$ cat config.mk
export PLATFORM = ihp-sg13g2
export DESIGN_NAME = control_sequencer
export DESIGN_NICKNAME = d
export VERILOG_FILES = /design/src/rtl/control_sequencer.sv
export SDC_FILE = /design/constraint.sdc
export NUM_CORES = 1
export LEC_CHECK = 0
export ABC_AREA = 1
export BUFFER_PORTS_ARGS = -buffer_cell sg13g2_buf_2
export CORE_MARGIN = 35
export CORE_UTILIZATION = 51
export CTS_BUF_LIST = sg13g2_buf_2
export CTS_CLUSTER_SIZE = 6
export DETAILED_ROUTE_END_ITERATION = 8
export HOLD_SLACK_MARGIN = 0.08
export PLACE_DENSITY_LB_ADDON = 0.3
export SETUP_SLACK_MARGIN = 0.1
export SLEW_MARGIN = 20
export SYNTH_ARGS = -nofsm -noshare
export SYNTH_HDL_FRONTEND = slang
export SYNTH_SLANG_ARGS = --single-unit
$ cat constraint.sdc
create_clock -name w_clock -period 2.5 [get_ports w_clock]
set_clock_uncertainty 0.05 [all_clocks]
set_input_delay 0.125 -clock w_clock [delete_from_list [all_inputs] [get_ports w_clock]]
set_output_delay 0.125 -clock w_clock [all_outputs]
set_load 0.1 [all_outputs]
$ cat src/rtl/control_sequencer.sv
// Hardwired fetch/execute sequencer for the single-bus DataPath (IDLE, T0..T6, FAULT).
// Optional instruction counter output instr_count is enabled by defining SEQ_INSTR_COUNT_EN.
module control_sequencer (
  input  logic        w_clock,
  input  logic        w_clear,
  input  logic        run,
  input  logic        mem_ready,
  input  logic [31:0] ir,
  output logic        s_PC,
  output logic        s_Zlow,
  output logic        s_Zhigh,
  output logic        s_MDR,
  output logic        e_MAR,
  output logic        e_PC,
  output logic        e_MDR,
  output logic        e_IR,
  output logic        e_Y,
  output logic        e_Z,
  output logic        e_HI,
  output logic        e_LO,
  output logic        w_IncPC,
  output logic        w_read,
  output logic        e_alu,
  output logic [4:0]  opcode,
  output logic [15:0] reg_out,
  output logic [15:0] reg_in,
  output logic        done,
  output logic        fault
`ifdef SEQ_INSTR_COUNT_EN
  ,
  output logic [15:0] instr_count
`endif
);

  typedef enum logic [3:0] {
    IDLE,
    T0,
    T1,
    T2,
    T3,
    T4,
    T5,
    T6,
    FAULT
  } state_t;

  localparam logic [4:0] OP_NOT  = 5'd4;
  localparam logic [4:0] OP_MUL  = 5'd5;
  localparam logic [4:0] OP_DIV  = 5'd6;
  localparam logic [4:0] OP_NEG  = 5'd12;
  localparam logic [4:0] OP_LAST = 5'd12;

  state_t     state;
  logic       t1_wait;
  logic [4:0] op;
  logic [3:0] ra;
  logic [3:0] rb;
  logic [3:0] rc;
  logic       legal;
  logic       wide;
  logic       unary;
  logic       unused_ir;

  assign op        = ir[31:27];
  assign ra        = ir[26:23];
  assign rb        = ir[22:19];
  assign rc        = ir[18:15];
  assign legal     = (op <= OP_LAST);
  assign wide      = (op == OP_MUL) || (op == OP_DIV);
  assign unary     = (op == OP_NOT) || (op == OP_NEG);
  assign unused_ir = ^ir[14:0];

  // opcode is latched on the way into T4 so it holds between ALU steps;
  // it is cleared whenever the sequencer parks in IDLE or FAULT.
  always_ff @(posedge w_clock) begin
    if (w_clear) begin
      state   <= IDLE;
      t1_wait <= 1'b0;
      opcode  <= '0;
    end else begin
      case (state)
        IDLE: if (run) state <= T0;
        T0: begin
          state   <= T1;
          t1_wait <= 1'b0;
        end
        T1: begin
          if (mem_ready) state <= T2;
          else           t1_wait <= 1'b1;
        end
        T2: state <= T3;
        T3: begin
          if (legal) begin
            state  <= T4;
            opcode <= op;
          end else begin
            state  <= FAULT;
            opcode <= '0;
          end
        end
        T4: state <= T5;
        T5: begin
          if (wide) begin
            state <= T6;
          end else if (run) begin
            state <= T0;
          end else begin
            state  <= IDLE;
            opcode <= '0;
          end
        end
        T6: begin
          if (run) begin
            state <= T0;
          end else begin
            state  <= IDLE;
            opcode <= '0;
          end
        end
        FAULT: state <= FAULT;
        default: state <= IDLE;
      endcase
    end
  end

  always_comb begin
    s_PC    = 1'b0;
    s_Zlow  = 1'b0;
    s_Zhigh = 1'b0;
    s_MDR   = 1'b0;
    e_MAR   = 1'b0;
    e_PC    = 1'b0;
    e_MDR   = 1'b0;
    e_IR    = 1'b0;
    e_Y     = 1'b0;
    e_Z     = 1'b0;
    e_HI    = 1'b0;
    e_LO    = 1'b0;
    w_IncPC = 1'b0;
    w_read  = 1'b0;
    e_alu   = 1'b0;
    reg_out = '0;
    reg_in  = '0;
    done    = 1'b0;
    fault   = 1'b0;
    case (state)
      T0: begin
        s_PC    = 1'b1;
        e_MAR   = 1'b1;
        w_IncPC = 1'b1;
        e_Z     = 1'b1;
      end
      T1: begin
        s_Zlow = 1'b1;
        e_PC   = !t1_wait;
        w_read = 1'b1;
        e_MDR  = 1'b1;
      end
      T2: begin
        s_MDR = 1'b1;
        e_IR  = 1'b1;
      end
      T3: begin
        if (legal) begin
          reg_out = 16'd1 << rb;
          e_Y     = 1'b1;
        end
      end
      T4: begin
        reg_out = unary ? (16'd1 << rb) : (16'd1 << rc);
        e_alu   = 1'b1;
        e_Z     = 1'b1;
      end
      T5: begin
        s_Zlow = 1'b1;
        if (wide) begin
          e_LO = 1'b1;
        end else begin
          reg_in = 16'd1 << ra;
          done   = 1'b1;
        end
      end
      T6: begin
        s_Zhigh = 1'b1;
        e_HI    = 1'b1;
        done    = 1'b1;
      end
      FAULT: fault = 1'b1;
      default: ;
    endcase
  end

`ifdef SEQ_INSTR_COUNT_EN
  always_ff @(posedge w_clock) begin
    if (w_clear)   instr_count <= '0;
    else if (done) instr_count <= instr_count + 16'd1;
  end
`endif

endmodule

* Yosys cells after proc, flatten, opt, wreduce, memory -nomap -nowiden
Cells that the tools add are included.
Cells by class: reduce and logical (&&, ||, !) cells 11, muxes and demuxes 32, order comparisons 1, eq/ne operators 16, shifts and indexed selects 3
Operator list (count):
- $mux W16 | 4
- $shl A1 B4 Y16 const A | 3
- $pmux W4 S9 | 1
- $pmux W16 S2 | 1
- $eq A4 B3 Y1 const B | 4
- $mux W1 | 16
- $eq A5 B3 Y1 const B | 3
- $mux W5 | 3
- $pmux W5 S3 | 1
- $mux W4 | 3
- $eq A4 B2 Y1 const B | 2
- $ne A2 B2 Y1 const B | 4
- $reduce_and A2 Y1 | 3
- $eq A5 B4 Y1 const B | 1
- $le A5 B4 Y1 const B | 1
- $eq A4 B1 Y1 const B | 1
- $eq A4 B4 Y1 const B | 1
- $logic_not A4 Y1 | 1
- $pmux W1 S2 | 2
- $reduce_or A2 Y1 | 2
- $mux W3 | 1
- $reduce_bool A3 Y1 | 1
- $logic_or A1 B1 Y1 | 2
- $reduce_bool A2 Y1 | 1
- $logic_not A1 Y1 | 1
Word-level totals: register bits after elaboration 10, output and inout bits 54, input port bits 36, word-level logic and storage cells 66

* Longest topological paths before layout
Gate-level depths: netlist (run 1).
depth in word-level cells 4, gate-level depth with buffers 9, depth with buffers taken out 9

* Worst setup path after synthesis (run 1)
OpenSTA, ideal clock, no wires.
path type reg2out, from register state[1], to output w_read, cell stages (with the launch flop) 6, arrival 2367 ps, path buffers 1, slack -42 ps, data required time 2325 ps, cells stage by stage dfrbpq_1 -> inv_1 -> nor3_1 -> nand2_1 -> inv_1 -> buf_1
Between the ends: longest elaborated chain between the ends 2
Ends and longest elaborated chain:
- from (decl) | RTL line 53 | state_t state;
- from (signal assigned) | RTL line 77 | state <= IDLE;
- from (signal assigned) | RTL line 82 | IDLE: if (run) state <= T0;
- from (signal assigned) | RTL line 84 | state <= T1;
- $eq A4 B2 Y1
- $mux W1
- to (decl) | RTL line 22 | output logic w_read,
No other way between the ends.

* Worst setup path after layout (run 1)
from register state[0], to output reg_out[12]
Between the ends: longest elaborated chain between the ends 2, elaborated cells between the ends (all ways) 3, those cells by class eq/ne: 2; mux: 1
Ends and longest elaborated chain:
- $eq A4 B3 Y1 | RTL line 146 | case (state)
- $pmux W16 S2 * | RTL line 146
- to (decl) | RTL line 25 | output logic [15:0] reg_out,
Mark *: on every way between the ends. The rest lies on a longest branch, timed or not.

==> run metrics, run 1 <==
run status=finished, final reports clean; gate count after technology mapping=about 220; register area share after synthesis=0.183; summed instance area of the synthesized netlist=roughly 0.0024 sq mm; floorplan row count=17; cell with the most instances on the worst path=sg13g2_nor2b_2; worst endpoint data arrival time=1380 ps; hold_sp=mem_ready; global-route usage over all layers=0.0496; MaxCap Viol Count=0; Final Net Count=341; worst-case hold slack=~120 ps; leakage power of the design=97.6 nW; cell count of the worst hold path=4; H-tree depth=1; vertical extent of the die=139 um; global-route layer with the greatest usage=Metal2; largest area contributor in the netlist=sg13g2_dfrbpq_1; CTS buffer count=3; io pins=90; post-route worst setup slack=roughly 950 ps; CORE AREA=roughly 0.0044 sq mm; unrepaired setup endpoints after global routing=false; flip-flop and latch count after synthesis=9; count of nets left with antenna violations after detail routing=0; slew at the pin closest to its max-slew limit=roughly 260 ps; maximum number of pins on one net before global-route repair=9; routed vias=roughly 1,800; initial antenna violation count=0; global-route Metal2 utilization=0.114; CTS Root Buffer Type=sg13g2_buf_2; Metal4 usage=0; Area growth syn-to-layout=27.7%; leading cell type by number of instances after synthesis=sg13g2_nor4_1; final hold viol count=0; pre-CTS worst setup slack=around 1200 ps; Yosys cell types=29; HP Class=in -> reg; Initial Utilization=0.547; maximum number of buffers from clock root to sink=2; share of the clock period used by the worst path=0.620; achievable clock frequency=around 0.64 GHz; wire length of the first global-routing pass=about 11,000 um; Critical path origin=state[0]; detailed router's first-iteration violation count=149; Critical Path Max Stage Delay=between 200 and 300 ps; post-detailed-placement half-perimeter wirelength=between 6000 and 7000 um; critical-path maximum fanout=8; Avg Synthesized Cell Area=10.9 sq um; pins over their fanout limit=0; vias in the first global route=roughly 1,600; sum of routed wire length over all layers=7670 um; drt wl/cell=25.2 um; detailed-route DRC error count=0; clock insertion delay at the later pin of the skew report=about 160 ps; Synth Warn #=1; # port buffers=73; path depth of the worst reg2reg path=7; sequence of cells on the critical path=nor2_2 -> nor2b_2 -> nor2b_2 -> buf_1 -> nand2_1 -> o21ai_1 -> buf_2; category of the critical setup timing path=reg -> out; number of sinks handled by clock tree synthesis=9; fraction of the core area covered by cells at the end of the flow=0.698; total setup buffers inserted after CTS=0; area of the die=just under 0.02 sq mm; count of inserted antenna diode cells=0; power after layout=0.475 mW; FF-to-FF Start=state[0]; Crit path required time=2330 ps; area share of the largest cell type after synthesis=0.183; final slew viol count=0; flip-flop cell with the highest count after synthesis=sg13g2_dfrbpq_1; number of optimization iterations in the first detailed-route pass=4; Commonest cells post-synth=33 x sg13g2_nor4_1, 30 x sg13g2_nand2_1, 22 x sg13g2_inv_1; normalized max-slew margin=0.894; die outline width=139 um; detailed-route vias per instance=~5.8; crit start category=flip-flop; Finished Layout Cells=between 300 and 400; dpl cell area=slightly above 0.003 sq mm; critical-path cell with the highest stage delay=sg13g2_dfrbpq_1; TNS Setup=0 ps; number of tap cells inserted=0; final design area excluding fillers=roughly 0.0031 sq mm; power density over the cells=154 mW/mm^2; clock tree from TritonCTS=built; Tmin final=approximately 1600 ps; top post-synthesis cells by area=sg13g2_dfrbpq_1 18%, sg13g2_nor4_1 15%, sg13g2_nand2_1 9.0%, sg13g2_a22oi_1 7.2%, sg13g2_o21ai_1 6.0%; global placement routability congestion=about 0.56; worst vdd ir=between 1 and 1.5 mV; layout cell share with drive strength beyond 1=0.339; Metal3 usage in global routing=0.0867; final global-route overflow total=0; Reg clk slew, reported paths=around 60 ps; crit end category=output pin; number of cells after detailed placement=~300; Setup Viol. Count Final=0
==> cells in the final DEF (no fill, tap or decap) <==
master	n
sg13g2_a21oi_2	1
sg13g2_nor3_1	12
sg13g2_nand3b_1	2
sg13g2_nand3_1	8
sg13g2_inv_2	6
sg13g2_tielo	1
sg13g2_dfrbpq_1	9
sg13g2_nor4_1	33
sg13g2_nand2b_1	3
sg13g2_nor3_2	2
sg13g2_nand2_2	7
sg13g2_nor2_1	13
sg13g2_o21ai_1	16
sg13g2_inv_1	23
sg13g2_a22oi_1	16
sg13g2_buf_1	13
sg13g2_nor2_2	4
sg13g2_nor2b_1	3
sg13g2_dlygate4sd3_1	1
sg13g2_buf_2	76
sg13g2_xor2_1	1
sg13g2_nand2b_2	1
sg13g2_xnor2_1	1
sg13g2_tiehi	9
sg13g2_inv_4	2
sg13g2_nor2b_2	4
sg13g2_a21oi_1	7
sg13g2_nand2_1	30
==> final timing paths <==
path                                     to  slack (ps)
worst max register to register     state[2]        1330
worst max-delay path            reg_out[12]         950
worst min register to register      t1_wait         260
worst min-delay path                t1_wait         120
==> flip-flops by register name, summed over array words and instances, names as in the netlist <==
name and flops:
t1_wait 1, state 4, opcode 4
==> area by class of cell <==
class / instances / area (sq um)
clock buffer: 3 / 27.2
sequential: 9 / 441
tie: 10 / 72.6
timing repair buffer: 87 / 773
multi-input combinational: 164 / 1580
inverter: 30 / 185
fill: 247 / 1330
clock inverter: 1 / 5.44
==> per-layer routing <==
layer	routed length (um)	vias up
Metal1	-	927
Metal2	3880	802
Metal3	3620	38
Metal4	174	0
Metal5	0	-
==> critical path, delay by kind of cell (launching register included) <==
family | cells | cell delay (ps)
flip-flops | 1 | 270
buffers and inverters | 2 | 440
AO/OA/AOI/OAI | 1 | 50
AND/OR/NAND/NOR | 4 | 460
==> power breakdown <==
group	total, mW	switching (mW)	internal (mW)
Sequential	0.213	0.00835	0.205
Combinational	0.205	0.156	0.0490
Clock	0.0570	0.0319	0.0251
Total	0.475	0.196	0.279
==> cells by family (layout without fill, tap and decap cells) <==
logic type,count (synthesis),count (layout),synth area share
compound gates,40,40,0.164
buf+inv,47,121,0.161
simple gates,122,122,0.474
other cells,2,10,0.00602
xor+xnor,2,2,0.0120
flops,9,9,0.183
==> timing repair <==
action / CTS / global route
resized for setup: 0 / 0
hold endpoints to repair: 3 / 0
hold buffers: 1 / 0
(Power assumes the default switching activity.)
==> inputs of run 2 (changes only) <==
ABC_AREA = 0   (was 1)
CORE_UTILIZATION = 44   (was 51)
clock period = 1.4 ns   (was 2.5 ns; I/O delays follow)
==> run 2 against run 1 <==
  * First-iteration DRC count is 1.3% higher
  * Non-clock buffer count is 24 higher
  * Sequential share of layout area is 4.6 points lower
  * Cell count is 9.5% higher
  * Total power is 75% higher
  * Critical path type unchanged
  * Critical endpoint is now reg_out[8]
==> run metrics, run 2 <==
flip-flop and latch area=448 sq um (was 441 sq um); number of optimization iterations in the first detailed-route pass=4 (unchanged); area share of the largest cell type after synthesis=0.167 (was 0.183); leakage power of the design=122 nW (was 97.6 nW); drt wl/cell=29.0 um (was 25.2 um); MaxCap Viol Count=0 (unchanged); final slew viol count=0 (unchanged); post-route worst setup slack=75.5 ps (was 949 ps); io pins=90 (unchanged); CTS buffer count=3 (unchanged); fraction of power spent switching nets=0.391 (was 0.413); CTS Root Buffer Type=sg13g2_buf_2 (unchanged); dpl cell area=0.00425 sq mm (was 0.00303 sq mm); floorplan row count=19 (was 17); flip-flop cell with the highest count after synthesis=sg13g2_dfrbpq_1 (unchanged); critical-path maximum fanout=8 (unchanged); # port buffers=73 (unchanged); final hold viol count=0 (unchanged); Yosys cell types=29 (unchanged); gate count after technology mapping=229 (was 222); clock tree from TritonCTS=built (unchanged); Commonest cells post-synth=32 x sg13g2_nand2_1, 22 x sg13g2_nor2_1, 22 x sg13g2_o21ai_1 (was 33 x sg13g2_nor4_1, 30 x sg13g2_nand2_1, 22 x sg13g2_inv_1); worst endpoint data arrival time=1200 ps (was 1380 ps); Area growth syn-to-layout=74.9% (was 27.7%); hold_sp=ir[29] (was mem_ready); net switching power=0.324 mW (was 0.196 mW); portion of total power attributed to sequential cells=0.447 (was 0.449); Critical path origin=state[2] (was state[0]); leading cell types in the layout, fill and taps excluded=49 x sg13g2_buf_2, 31 x sg13g2_nand2_1, 27 x sg13g2_buf_1 (was 76 x sg13g2_buf_2, 33 x sg13g2_nor4_1, 30 x sg13g2_nand2_1); HP Class=in -> reg (unchanged); Initial Utilization=0.475 (was 0.547); Avg Synthesized Cell Area=11.5 sq um (was 10.9 sq um); pins over their fanout limit=0 (unchanged); FF-to-FF Start=state[1] (was state[0]); worst-case hold slack=116 ps (was 124 ps); top post-synthesis cells by area=sg13g2_dfrbpq_1 17%, sg13g2_mux2_1 14%, sg13g2_nand2_1 8.8%, sg13g2_nand4_1 7.8%, sg13g2_o21ai_1 7.6% (was sg13g2_dfrbpq_1 18%, sg13g2_nor4_1 15%, sg13g2_nand2_1 9.0%, sg13g2_a22oi_1 7.2%, sg13g2_o21ai_1 6.0%); most frequent standard cell in the layout excluding fill and tap cells=sg13g2_buf_2 (unchanged); global-route usage over all layers=0.0542 (was 0.0496); H-tree depth=1 (unchanged); area of the multi-input gates=0.00200 sq mm (was 0.00158 sq mm); FILL cells=204 (was 247); worst vdd ir=2.41 mV (was 1.03 mV); pre-CTS worst setup slack=44.6 ps (was 1150 ps); crit start category=flip-flop (unchanged); run status=finished, final reports clean (unchanged); Setup Viol. Count Final=0 (unchanged); Final Net Count=370 (was 341); final global-route overflow total=0 (unchanged); largest area contributor in the netlist=sg13g2_dfrbpq_1 (unchanged); wire length of the first global-routing pass=13,200 um (was 10,800 um); Synth Warn #=1 (unchanged); Top Registers=opcode x4, state x4, t1_wait x1 (unchanged); Detail Route Metal4 WL=453 um (was 174 um); sum of routed wire length over all layers=9670 um (was 7670 um); vias in the first global route=1,882 (was 1,595); leading cell type by number of instances after synthesis=sg13g2_nand2_1 (was sg13g2_nor4_1); unrepaired setup endpoints after global routing=true (was false); fraction of the core area covered by cells at the end of the flow=0.831 (was 0.698); Reg clk slew, reported paths=70 ps (was 60 ps); share of the clock period used by the worst path=0.946; routed vias=1,997 (was 1,767); Crit path required time=1280 ps (was 2330 ps); count of nets left with antenna violations after detail routing=0 (unchanged); detailed-route vias per instance=6.00 (was 5.81); Tmin final=1320 ps; detailed-routed wire length on Metal3=4450 um (was 3620 um); clock insertion delay at the later pin of the skew report=170 ps (was 160 ps); maximum number of pins on one net before global-route repair=9 (unchanged); vertical extent of the die=147 um (was 139 um); maximum number of buffers from clock root to sink=2 (unchanged); number of sinks handled by clock tree synthesis=9 (unchanged); die outline width=147 um (was 139 um); number of tap cells inserted=0 (unchanged); layout cell share with drive strength beyond 1=0.354 (was 0.339); area of the die=0.0217 sq mm (was 0.0193 sq mm); achievable clock frequency=roughly 0.75 GHz; relative contribution of combinational cells to total power=0.423 (was 0.431); part of the power in the clock network=0.131 (was 0.120); final design area excluding fillers=0.00461 sq mm (was 0.00308 sq mm); count of inserted antenna diode cells=0 (unchanged); register area share after synthesis=0.167 (was 0.183); crit end category=output pin (unchanged); flip-flop and latch count after synthesis=9 (unchanged); normalized max-slew margin=0.862 (was 0.894); summed instance area of the synthesized netlist=0.00264 sq mm (was 0.00241 sq mm); detailed router's first-iteration violation count=151 (was 149); power density over the cells=180 mW/mm^2 (was 154 mW/mm^2); global placement routability congestion=0.568 (was 0.560); CORE AREA=0.00555 sq mm (was 0.00441 sq mm); category of the critical setup timing path=reg -> out (unchanged); post-detailed-placement half-perimeter wirelength=7740 um (was 6660 um); Metal2 layer wirelength in the final routing=4760 um (was 3880 um); slew at the pin closest to its max-slew limit=347 ps (was 265 ps); detailed-route DRC error count=0 (unchanged); internal power consumption=0.506 mW (was 0.279 mW); initial antenna violation count=0 (unchanged)
run 2: changes by cell type after synthesis, sizes merged, moves of 6 or more:
cell and delta:
nor4 -27, mux2 +21, nand4 +19, inv -17, a22oi -16, nor2b +11, o21ai +6
run 2: worst max-delay path: stages, from the launching register on:
cell and delay (ps):
sg13g2_dfrbpq_2 230, sg13g2_inv_4 40, sg13g2_nor4_2 190, sg13g2_buf_2 170
sg13g2_nand4_1 130, sg13g2_o21ai_1 140, sg13g2_buf_16 150
run 2: area by class of cell:
class | count | share of cell area
Clock buffer | 3 | 0.00590
Clock inverter | 1 | 0.00118
Inverter | 13 | 0.0165
Multi-Input combinational cell | 186 | 0.435
Sequential cell | 9 | 0.0972
Tie cell | 10 | 0.0157
Timing Repair Buffer | 111 | 0.429
run 2: power by group through the flow:
stage                     Combinational, mW  Clock, mW  Sequential, mW
after floorplan                       0.284          0           0.372
after global placement                0.324          0           0.374
after detailed placement              0.331          0           0.374
after CTS                             0.339      0.112           0.370
after global routing                  0.374      0.115           0.371
final                                 0.351      0.108           0.371
run 2: routing by layer:
metal   part of all wire  track usage  vias to the layer above
Metal1                 -            -                      997
Metal2              0.49        0.130                      913
Metal3              0.46       0.0909                       84
Metal4             0.047            0                        3
Metal5            0.0013            0                        -
run 2: logic make-up after synthesis:
logic type	count (synthesis)	synth area share
AO/OA/AOI/OAI	32	0.121
multiplexers	21	0.145
buffers and inverters	32	0.112
XOR/XNOR	1	0.00551
other	2	0.00551
AND/OR/NAND/NOR	132	0.444
flip-flops	9	0.167
run 2: path summary, 6_finish.rpt:
check | end | slack [ps] | cells past startpoint
min | opcode[2] | 120 | 4
max | reg_out[8] | 80 | 6
max reg2reg | opcode[3] | 210 | 6
min reg2reg | t1_wait | 310 | 2
run 2: what timing repair did:
action	in CTS	in global routing
hold endpoints to repair	1	0
gates resized for setup	21	18
hold buffers	1	0
setup buffers	6	8
setup endpoints to repair	37	36
pin swaps	10	15
run 2: through the flow:
stage / setup TNS [ps] / total power [mW] / instances
3_3_place_gp: 0 / 0.698 / 314
6_report: 0 / 0.830 / 333
5_1_grt: 0 / 0.860 / 333
4_1_cts: 0 / 0.821 / 325
2_1_floorplan: -8820 / 0.655 / 237
3_5_place_dp: 0 / 0.705 / 314
